[src/rtl/frame_time_sync.sv]
// frame_time_sync
//   Keeps a local time of day that is resynchronised from frames delivered by
//   an SPI receiver. The clock-hand positions for the VGA clock face are
//   re-latched once per video frame, on the vsync falling edge, so they never
//   change while a frame is being drawn.
//
// Ports
//   vgaclk       in   pixel clock, the only clock
//   reset        in   synchronous, active-high reset
//   frame_valid  in   one-cycle strobe: hour_in/minute_in/second_in are valid
//   hour_in      in   [4:0] hour 0..23
//   minute_in    in   [5:0] minute 0..59
//   second_in    in   [5:0] second 0..59
//   vsync        in   active-low vertical sync
//   sec_out      out  [5:0] second-hand tick position 0..59
//   min_out      out  [5:0] minute-hand tick position 0..59
//   hr_tick      out  [5:0] hour-hand tick position 0..59
//   time_ok      out  set once the first received frame has been displayed
//   bad_frame    out  sticky: an out-of-range frame was received
//   frame_done   out  one-cycle strobe when the hand outputs update
module frame_time_sync #(
  parameter int TICK_DIV = 25175000
) (
  input  logic       vgaclk,
  input  logic       reset,
  input  logic       frame_valid,
  input  logic [4:0] hour_in,
  input  logic [5:0] minute_in,
  input  logic [5:0] second_in,
  input  logic       vsync,
  output logic [5:0] sec_out,
  output logic [5:0] min_out,
  output logic [5:0] hr_tick,
  output logic       time_ok,
  output logic       bad_frame,
  output logic       frame_done
);

  localparam int PW = $clog2(TICK_DIV);
  localparam logic [PW-1:0] PRESC_MAX = PW'(TICK_DIV - 1);

  typedef enum logic [1:0] {IDLE, SNAP, DIV, COMMIT} state_t;

  state_t     state, state_nxt;

  logic       vsync_q;
  logic       vs_fall;
  logic       frame_ok;
  logic       tick;

  logic [4:0] pend_h, wrk_h, snap_h;
  logic [5:0] pend_m, wrk_m, snap_m;
  logic [5:0] pend_s, wrk_s, snap_s;
  logic       pend_valid;
  logic       snap_pend;

  logic [PW-1:0] presc;
  logic [5:0]    rem;
  logic [2:0]    q;

  function automatic logic [5:0] inc60(input logic [5:0] v);
    return (v == 6'd59) ? 6'd0 : v + 6'd1;
  endfunction

  function automatic logic [4:0] inc24(input logic [4:0] v);
    return (v == 5'd23) ? 5'd0 : v + 5'd1;
  endfunction

  // Hour hand base position: (h mod 12) * 5; h is always below 24.
  function automatic logic [5:0] hour_base(input logic [4:0] h);
    logic [4:0] h12;
    h12 = (h >= 5'd12) ? h - 5'd12 : h;
    return 6'(h12) * 6'd5;
  endfunction

  assign vs_fall  = vsync_q & ~vsync;
  assign frame_ok = (hour_in < 5'd24) && (minute_in < 6'd60) && (second_in < 6'd60);
  assign tick     = time_ok && (presc == PRESC_MAX);

  always_ff @(posedge vgaclk) begin
    if (reset) state <= IDLE;
    else       state <= state_nxt;
  end

  always_comb begin
    state_nxt = state;
    case (state)
      IDLE:    if (vs_fall) state_nxt = SNAP;
      SNAP:    state_nxt = DIV;
      DIV:     if (rem < 6'd12) state_nxt = COMMIT;
      COMMIT:  state_nxt = IDLE;
      default: state_nxt = IDLE;
    endcase
  end

  // Later assignments in this block intentionally override earlier ones:
  // a pending load in SNAP beats a tick, and a new valid frame in SNAP
  // re-sets pend_valid after SNAP cleared it.
  always_ff @(posedge vgaclk) begin
    if (reset) begin
      vsync_q    <= 1'b1;
      sec_out    <= '0;
      min_out    <= '0;
      hr_tick    <= '0;
      time_ok    <= 1'b0;
      bad_frame  <= 1'b0;
      frame_done <= 1'b0;
      pend_valid <= 1'b0;
      pend_h     <= '0;
      pend_m     <= '0;
      pend_s     <= '0;
      wrk_h      <= '0;
      wrk_m      <= '0;
      wrk_s      <= '0;
      snap_h     <= '0;
      snap_m     <= '0;
      snap_s     <= '0;
      snap_pend  <= 1'b0;
      presc      <= '0;
      rem        <= '0;
      q          <= '0;
    end else begin
      vsync_q    <= vsync;
      frame_done <= 1'b0;

      // one-second prescaler and free-running working time
      if (time_ok) presc <= tick ? '0 : presc + PW'(1);
      if (tick) begin
        wrk_s <= inc60(wrk_s);
        if (wrk_s == 6'd59) begin
          wrk_m <= inc60(wrk_m);
          if (wrk_m == 6'd59) wrk_h <= inc24(wrk_h);
        end
      end

      case (state)
        SNAP: begin
          if (pend_valid) begin
            wrk_h      <= pend_h;
            wrk_m      <= pend_m;
            wrk_s      <= pend_s;
            snap_h     <= pend_h;
            snap_m     <= pend_m;
            snap_s     <= pend_s;
            rem        <= pend_m;
            presc      <= '0;
            pend_valid <= 1'b0;
            snap_pend  <= 1'b1;
          end else begin
            snap_h     <= wrk_h;
            snap_m     <= wrk_m;
            snap_s     <= wrk_s;
            rem        <= wrk_m;
            snap_pend  <= 1'b0;
          end
          q <= '0;
        end
        // minute / 12 by repeated subtraction gives the hour-hand sub-step
        DIV: begin
          if (rem >= 6'd12) begin
            rem <= rem - 6'd12;
            q   <= q + 3'd1;
          end
        end
        COMMIT: begin
          sec_out    <= snap_s;
          min_out    <= snap_m;
          hr_tick    <= hour_base(snap_h) + 6'(q);
          frame_done <= 1'b1;
          if (snap_pend) time_ok <= 1'b1;
        end
        default: ;
      endcase

      if (frame_valid) begin
        if (frame_ok) begin
          pend_h     <= hour_in;
          pend_m     <= minute_in;
          pend_s     <= second_in;
          pend_valid <= 1'b1;
        end else begin
          bad_frame  <= 1'b1;
        end
      end
    end
  end

endmodule

[config.mk]
export PLATFORM = ihp-sg13g2
export DESIGN_NAME = frame_time_sync
export DESIGN_NICKNAME = d
export VERILOG_FILES = /design/src/rtl/frame_time_sync.sv
export SDC_FILE = /design/constraint.sdc
export NUM_CORES = 1
export LEC_CHECK = 0
export BUFFER_PORTS_ARGS = -buffer_cell sg13g2_buf_4
export CAP_MARGIN = 20
export CORE_UTILIZATION = 35
export DETAILED_ROUTE_END_ITERATION = 7
export PLACE_DENSITY_LB_ADDON = 0.2
export SLEW_MARGIN = 5
export SYNTH_ARGS = -nofsm -noshare
export SYNTH_HDL_FRONTEND = slang
export SYNTH_SLANG_ARGS = --single-unit
[constraint.sdc]
create_clock -name vgaclk -period 2.74 [get_ports vgaclk]
set_input_delay 0.548 -clock vgaclk [delete_from_list [all_inputs] [get_ports vgaclk]]
set_output_delay 0.548 -clock vgaclk [all_outputs]
set_load 0.02 [all_outputs]
==> results.rst, run 1 <==
.. list-table::
   :header-rows: 1

   * - Metric
     - Value
   * - Most frequent cell after synthesis
     - sg13g2_nand2_1
   * - Cell taking the most area after synthesis
     - sg13g2_dfrbpq_1
   * - CP Data Required Time
     - 2.92 ns
   * - Routability congestion estimate from global placement
     - 0.515
   * - CTS H-Tree Depth
     - 4
   * - Clk Tree Root Cell
     - sg13g2_buf_8
   * - Final number of hold-violating endpoints
     - 0
   * - Max_cap viols
     - 0
   * - Minimum clock period
     - ~1.9 ns
   * - Destination of the worst register-to-register timing path
     - wrk_m[4]
   * - Leading post-synthesis cells by instance count
     - 112 x sg13g2_nand2_1, 109 x sg13g2_dfrbpq_1, 96 x sg13g2_nor2_1
   * - Final setup violating endpoints
     - 0
   * - Post-placement worst setup slack
     - 0.830 ns
   * - Multiplexer share of the synthesized area
     - 0.0278
   * - Beginning of the worst register-to-register path
     - presc[3]
   * - Unrepaired setup endpoints after global routing
     - no
   * - Instance count of the mapped netlist
     - 670
   * - Std-Cell Core Area
     - around 29,000 sq um
   * - Drt total wl
     - ~19,000 um
   * - Global-route wire length before repair
     - 30,400 um
   * - Via count
     - 4,680
   * - Average footprint of a synthesized cell
     - around 16 sq um
   * - Worst Path Arrival
     - roughly 2.1 ns
   * - Initial core utilization
     - 0.357
   * - Number of antenna-violating nets in the routed design
     - 0
   * - Total power of the final layout
     - 3.81 mW
   * - Synthesized-area fraction occupied by xor and xnor cells
     - 0.0597
   * - Worst relative slew slack
     - 0.791
   * - Cell occurring most often along the worst timing path
     - sg13g2_nor4_2
   * - Number of remaining DRC errors
     - 0
   * - Total overflow reported by the global router
     - 0
   * - Layout Cells excl Fill
     - 839
   * - Well Taps
     - 0
   * - Ratio of cells with drive above 1 in the final layout
     - 0.0739
   * - Compound-Gate Fraction of Synth Area
     - 0.100
   * - Worst Skew
     - approximately 0.004 ns
   * - Port buffer count
     - approximately 40
   * - TritonCTS Sinks
     - 109
   * - Number of diodes
     - 0
   * - Number of iterations in the first detailed-routing pass
     - 4
   * - Cell depth of the worst flop-to-flop path
     - 7
   * - Worst hold path startpoint
     - bad_frame
   * - WHS Path Cells
     - 2
   * - Largest family of logic cells by synthesized area
     - simple AND/OR/NAND/NOR gates
   * - Worst min path class
     - reg2reg
   * - Biggest area contributors in the synthesized netlist
     - sg13g2_dfrbpq_1 51%, sg13g2_nand2_1 7.8%, sg13g2_nor2_1 6.7%
   * - Simple-gate portion of the synthesized area
     - 0.256
   * - Worst Hold Margin
     - approximately 0.29 ns
   * - Areal power density over the cells
     - about 300 nW/um^2
   * - Leakage power of the design
     - about 1100 nW
   * - Startpoint types
     - register
   * - I/O pin total
     - 42
   * - Endpoint, Worst Hold
     - bad_frame
   * - Measured slew at the worst slew-check pin
     - about 0.52 ns
   * - Setup TNS
     - 0 ns
   * - Clock transition time at the flip-flop clock pins of the worst setup and hold paths
     - roughly 0.030 ns
   * - Total global-route track usage
     - 0.0605
   * - Pin count of the biggest net entering global routing
     - 17
   * - Register-to-register setup slack
     - 0.79 ns
   * - Wire length per cell
     - roughly 22 um
   * - Number of vias per cell after detailed routing
     - between 5 and 6
   * - Clock buffer count from CTS
     - 17
   * - Cells after DPL
     - a little over 800
   * - Series of cell instances along the critical path
     - or4_1 -> nor4_2 -> nand4_1 -> nor4_2 -> nand3_1 -> mux2_1 -> a21o_1
   * - Maximum count of clock buffers along a single path
     - 2
   * - CTS tree
     - built
   * - Fmax achieved
     - between 0.5 and 0.6 GHz
   * - Count of instances resized after the clock tree is built
     - 0
   * - # hold bufs at CTS
     - 0
   * - Worst setup path class
     - reg2reg
   * - Post-synthesis sequential area ratio
     - 0.511
   * - DR iter-0 viols
     - 217
   * - Final worst-path cycle share
     - 0.711
   * - Count of synthesis-stage warnings from yosys
     - 1
   * - Worst ir drop on vdd
     - roughly 3400 uV
   * - Share of the synthesized area in the top cell type
     - 0.511
   * - Clock insertion delay at the later pin of the skew report
     - 0.30 ns
   * - Final HPWL from detailed placement
     - 14,700 um
   * - Ys flop type
     - sg13g2_dfrbpq_1
   * - Pins over their slew limit
     - 0
   * - Number of synthesized register bits
     - about 110
   * - Highest-delay cell along the critical path
     - sg13g2_nor4_2
   * - Final layout net count
     - about 860
   * - Synth Cell Area
     - between 10,000 and 15,000 sq um
   * - Die W
     - about 210 um
   * - Number of buffers inserted to repair setup after CTS
     - 0
   * - Largest stage delay, worst path
     - between 0.4 and 0.5 ns
   * - Violations in the final reports
     - fanout limit
   * - Number of global-route vias before repair
     - between 4,000 and 5,000
   * - Final setup margin
     - 0.793 ns
   * - Max-fanout violation count
     - 1
   * - Area added between synthesis and finish
     - 20.2%
   * - Maximum net fanout on the critical path
     - 8
   * - DIE HEIGHT
     - a little over 200 um
   * - Outcome
     - finished with violations
   * - Number of distinct library cell variants in the gate-level netlist after synthesis
     - 31
   * - Die Footprint
     - 43,200 sq um
   * - Kind of capture point of the worst setup path
     - register
   * - Number of antenna violations at the first check in global routing
     - 0
   * - Std cell rows
     - 45
area by class of cell:
cell class | instances | area (sq um)
multi-input cells | 494 | 4640
fillers | 1825 | 16700
clock inverters | 3 | 16.3
clock buffers | 17 | 749
inverters | 20 | 109
repair buffers | 87 | 929
tie cells | 109 | 791
flip-flops and latches | 109 | 5340
state kept, by name (all words and copies together), names as in the netlist, 2 cells and up:
register and count:
rem 4, min_out 6, q 3, pend_m 6, wrk_s 6, hr_tick 6
snap_m 6, wrk_m 6, state 2, sec_out 6, snap_s 6, pend_s 6
presc 25, wrk_h 5, pend_h 5, snap_h 5
power by group:
part	internal, mW	total (mW)	switching [mW]
sequential	2.22	2.25	0.0294
combinational	0.0884	0.228	0.140
clock	0.877	1.33	0.450
total	3.19	3.81	0.619
metal layers:
| metal | track usage | routed length (um) | share of wire | vias to the layer above |
|---|---|---|---|---|
| Metal3 | 0.0941 | 7950 | 0.43 | 64 |
| Metal4 | 0.000617 | 326 | 0.018 | 0 |
| Metal1 | - | - | - | 2556 |
| Metal2 | 0.154 | 10200 | 0.55 | 2060 |
| Metal5 | 0 | 0 | 0 | - |
worst max path at each step:
stage               depth (start not counted)   endpoint  startpoint  slack (ns)
floorplan                                  10  presc[24]     time_ok        1.18
global placement                            7   wrk_m[4]    presc[3]        0.87
detailed placement                          7   wrk_m[4]     time_ok        0.83
CTS                                         7   wrk_m[4]    presc[3]        0.78
global route                                7   wrk_m[4]    presc[3]        0.56
finish                                      7   wrk_m[4]    presc[3]        0.79
metrics by stage:
step | util | instance area [sq um]
after detailed placement | 0.403 | 11800
after floorplan | - | 11200
after CTS | 0.429 | 12600
after global routing | 0.429 | 12600
after global placement | 0.403 | 11800
final | 0.429 | 12600
cells in the final DEF (no fill, tap or decap), types with 3 or more instances in the layout:
master and n:
sg13g2_a221oi_1 5, sg13g2_buf_16 16, sg13g2_a22oi_1 3, sg13g2_and2_1 9, sg13g2_nor2b_1 9, sg13g2_nand3_1 21, sg13g2_tiehi 109, sg13g2_nor3_1 33
sg13g2_inv_1 23, sg13g2_and3_1 4, sg13g2_nand2b_1 8, sg13g2_nor4_2 3, sg13g2_o21ai_1 36, sg13g2_a21oi_1 65, sg13g2_buf_4 41, sg13g2_dfrbpq_1 109
sg13g2_xnor2_1 20, sg13g2_nand2_1 112, sg13g2_buf_1 46, sg13g2_nand4_1 9, sg13g2_nand3b_1 3, sg13g2_and4_1 4, sg13g2_nor4_1 5, sg13g2_mux2_1 16
sg13g2_xor2_1 23, sg13g2_nor2_1 96, sg13g2_or2_1 7
logic make-up after synthesis:
group | Yosys count
other | 1
xor gates and xnor gates | 43
buffers and inverters | 66
DFF | 109
muxes | 16
AOI/OAI and AO/OA | 111
and+or+nand+nor | 324
worst max-delay path, delay by kind of cell (launching register included):
family,cells,cell delay [ns]
and+or+nand+nor,5,1.36
DFF,1,0.22
muxes,1,0.14
AOI/OAI and AO/OA,1,0.12
Note: power is estimated with default switching activity, not from simulation.
==> run 2: changes to the inputs <==
- clock period: 2.74 -> 1.9 ns (I/O delays scaled with it)
==> run 2 against run 1 <==
  * The run still ends with fanout limit unresolved
  * First-iteration DRC count rose by 9.7%
  * Wire length fell by 0.45%
  * Largest power group unchanged
  * Critical path type unchanged
  * Register-to-register slack worse by 0.68 ns
  * Sequential share of layout area down 0.098 points
  * Cell area increased by 0.23%
  * Worst hold slack worse by 0.038 ns
  * Fmax grew 9.0%
==> results.rst, run 2 (synthesis gave the netlist of run 1 again) <==
.. list-table::
   :header-rows: 1

   * - Metric
     - Value
   * - Die W
     - 208 um (unchanged)
   * - Total global-route track usage
     - 0.0595 (-0.000999)
   * - Outcome
     - finished with violations
   * - Worst setup path class
     - reg2reg
   * - Number of vias per cell after detailed routing
     - 5.61 (+0.65%)
   * - Via count
     - 4,733 (+1.1%)
   * - Ratio of cells with drive above 1 in the final layout
     - 0.0735 (-0.000351)
   * - Maximum net fanout on the critical path
     - 8 (unchanged)
   * - WHS Path Cells
     - 3 (+1)
   * - Max_cap viols
     - 0 (unchanged)
   * - Pin count of the biggest net entering global routing
     - 17 (unchanged)
   * - Count of instances resized after the clock tree is built
     - 0 (unchanged)
   * - Flip-flop count of the largest register, all copies and words added
     - 25 (unchanged)
   * - Cells after DPL
     - 823 (+0.49%)
   * - Worst Path Arrival
     - 1.97 ns (-0.16 ns)
   * - Number of buffers inserted to repair setup after CTS
     - 0 (unchanged)
   * - Number of remaining DRC errors
     - 0 (unchanged)
   * - Kind of capture point of the worst setup path
     - register
   * - Most used cells in the layout excluding fill and tap cells
     - 112 x sg13g2_nand2_1, 109 x sg13g2_dfrbpq_1, 109 x sg13g2_tiehi
   * - Final number of hold-violating endpoints
     - 0 (unchanged)
   * - Worst hold path startpoint
     - hour_in[0]
   * - Final worst-path cycle share
     - 0.940 (+0.230)
   * - Unrepaired setup endpoints after global routing
     - no
   * - Setup TNS
     - 0 ns (unchanged)
   * - Core occupancy in the finished layout
     - 0.430 (+0.000991)
   * - DR iter-0 viols
     - 238 (+9.7%)
   * - Std cell rows
     - 45 (unchanged)
   * - Worst ir drop on vdd
     - 14,200 uV (+320%)
   * - Clock insertion delay at the later pin of the skew report
     - 0.30 ns (about the same)
   * - Drt total wl
     - 18,400 um (-0.45%)
   * - Clk Tree Root Cell
     - sg13g2_buf_8
   * - Max-fanout violation count
     - 1 (unchanged)
   * - Cell depth of the worst flop-to-flop path
     - 7 (unchanged)
   * - Number of antenna-violating nets in the routed design
     - 0 (unchanged)
   * - Endpoint, Worst Hold
     - pend_h[0]
   * - Initial core utilization
     - 0.357 (unchanged)
   * - DIE HEIGHT
     - 208 um (unchanged)
   * - # hold bufs at CTS
     - 0 (unchanged)
   * - Storage element area
     - 5340 sq um (unchanged)
   * - Layout Cells excl Fill
     - 843 (+0.48%)
   * - Number of filler instances in the final layout
     - 1,810 (-0.82%)
   * - Areal power density over the cells
     - 436 nW/um^2 (+44%)
   * - Register-to-register setup slack
     - 0.11 ns (-0.68 ns)
   * - Register bank with the most flops
     - presc
   * - CTS H-Tree Depth
     - 4 (unchanged)
   * - Well Taps
     - 0 (unchanged)
   * - Area added between synthesis and finish
     - 20.5%
   * - Number of diodes
     - 0 (unchanged)
   * - Beginning of the worst register-to-register path
     - presc[3]
   * - Total overflow reported by the global router
     - 0 (unchanged)
   * - Routability congestion estimate from global placement
     - 0.522 (+1.3%)
   * - TritonCTS Sinks
     - 109 (unchanged)
   * - Worst relative slew slack
     - 0.860 (+0.0692)
   * - Leakage power of the design
     - 1100 nW (about the same)
   * - Final layout net count
     - 863 (+0.47%)
   * - Destination of the worst register-to-register timing path
     - wrk_m[4]
   * - Std-Cell Core Area
     - 29,300 sq um (unchanged)
   * - Worst min path class
     - in2reg
   * - Fmax achieved
     - 0.560 GHz (+9.0%)
   * - I/O pin total
     - 42 (unchanged)
   * - Pins over their slew limit
     - 0 (unchanged)
   * - Violations in the final reports
     - fanout limit
   * - Startpoint types
     - register
   * - CP Data Required Time
     - 2.09 ns (-0.83 ns)
   * - Final setup violating endpoints
     - 0 (unchanged)
   * - CTS tree
     - built
   * - Worst Skew
     - 0.00348 ns (-0.000474 ns)
   * - Number of antenna violations at the first check in global routing
     - 0 (unchanged)
   * - Die Footprint
     - 43,200 sq um (unchanged)
   * - Final HPWL from detailed placement
     - 14,600 um (-0.81%)
   * - Clock buffer count from CTS
     - 17 (unchanged)
   * - Global-route wire length before repair
     - 29,500 um (-3.0%)
   * - Wire length per cell
     - 21.9 um (-0.93%)
   * - Port buffer count
     - 41 (unchanged)
   * - Clock transition time at the flip-flop clock pins of the worst setup and hold paths
     - 0.03 ns (about the same)
   * - Most frequent standard cell in the layout excluding fill and tap cells
     - sg13g2_nand2_1
   * - Maximum count of clock buffers along a single path
     - 2 (unchanged)
   * - Area of the multi-input gates
     - 4640 sq um (unchanged)
   * - Number of iterations in the first detailed-routing pass
     - 4 (unchanged)
   * - Measured slew at the worst slew-check pin
     - 0.350 ns (-0.174 ns)
   * - Minimum clock period
     - 1.79 ns (-0.161 ns)
   * - Worst Hold Margin
     - 0.247 ns (-0.0384 ns)
   * - Number of global-route vias before repair
     - 4,790 (-1.3%)
run 2: worst max path at each step:
| stage | startpoint | to | depth (start not counted) |
|---|---|---|---|
| 2_1_floorplan | time_ok | presc[24] | 10 |
| 3_3_place_gp | presc[3] | wrk_m[4] | 7 |
| 3_5_place_dp | presc[3] | wrk_m[5] | 7 |
| 4_1_cts | presc[3] | wrk_m[4] | 7 |
| 5_1_grt | presc[3] | wrk_m[4] | 7 |
| 6_report | presc[3] | wrk_m[4] | 7 |
run 2: worst max-delay path, stage by stage, from the launching register on:
cell and delay [ns]:
sg13g2_dfrbpq_1 0.22, sg13g2_or4_1 0.24, sg13g2_nor4_2 0.15, sg13g2_nand4_1 0.29
sg13g2_nor4_2 0.37, sg13g2_nand3_1 0.15, sg13g2_mux2_1 0.14, sg13g2_a21o_1 0.11
run 2: stage by stage:
step                power (mW)  worst slack [ns]  cell area (sq um)
CTS                       5.55             0.156              12600
floorplan                 3.49             0.343              11200
global route              5.68            0.0285              12600
finish                    5.50             0.114              12600
detailed placement        3.60             0.167              11800
global placement          3.60             0.187              11800
run 2: final cells by class:
cell class | instances | share of cell area
clock buffer | 17 | 0.0595
multi-input combinational | 494 | 0.368
tie | 109 | 0.0628
timing repair buffer | 91 | 0.0760
clock inverter | 3 | 0.00130
sequential | 109 | 0.424
inverter | 20 | 0.00864
run 2: layer usage:
| metal | vias to the layer above | GRT usage | wire length (um) | share of wire |
|---|---|---|---|---|
| Metal4 | 0 | 0.00236 | 657 | 0.036 |
| Metal2 | 2075 | 0.148 | 9850 | 0.53 |
| Metal1 | 2555 | - | - | - |
| Metal3 | 103 | 0.0932 | 7930 | 0.43 |
| Metal5 | - | 0 | 0 | 0 |
run 2: where the power goes:
| part | switching, mW | internal (mW) |
|---|---|---|
| sequential | 0.0421 | 3.20 |
| clock | 0.661 | 1.27 |
| combinational | 0.199 | 0.128 |
| total | 0.902 | 4.60 |
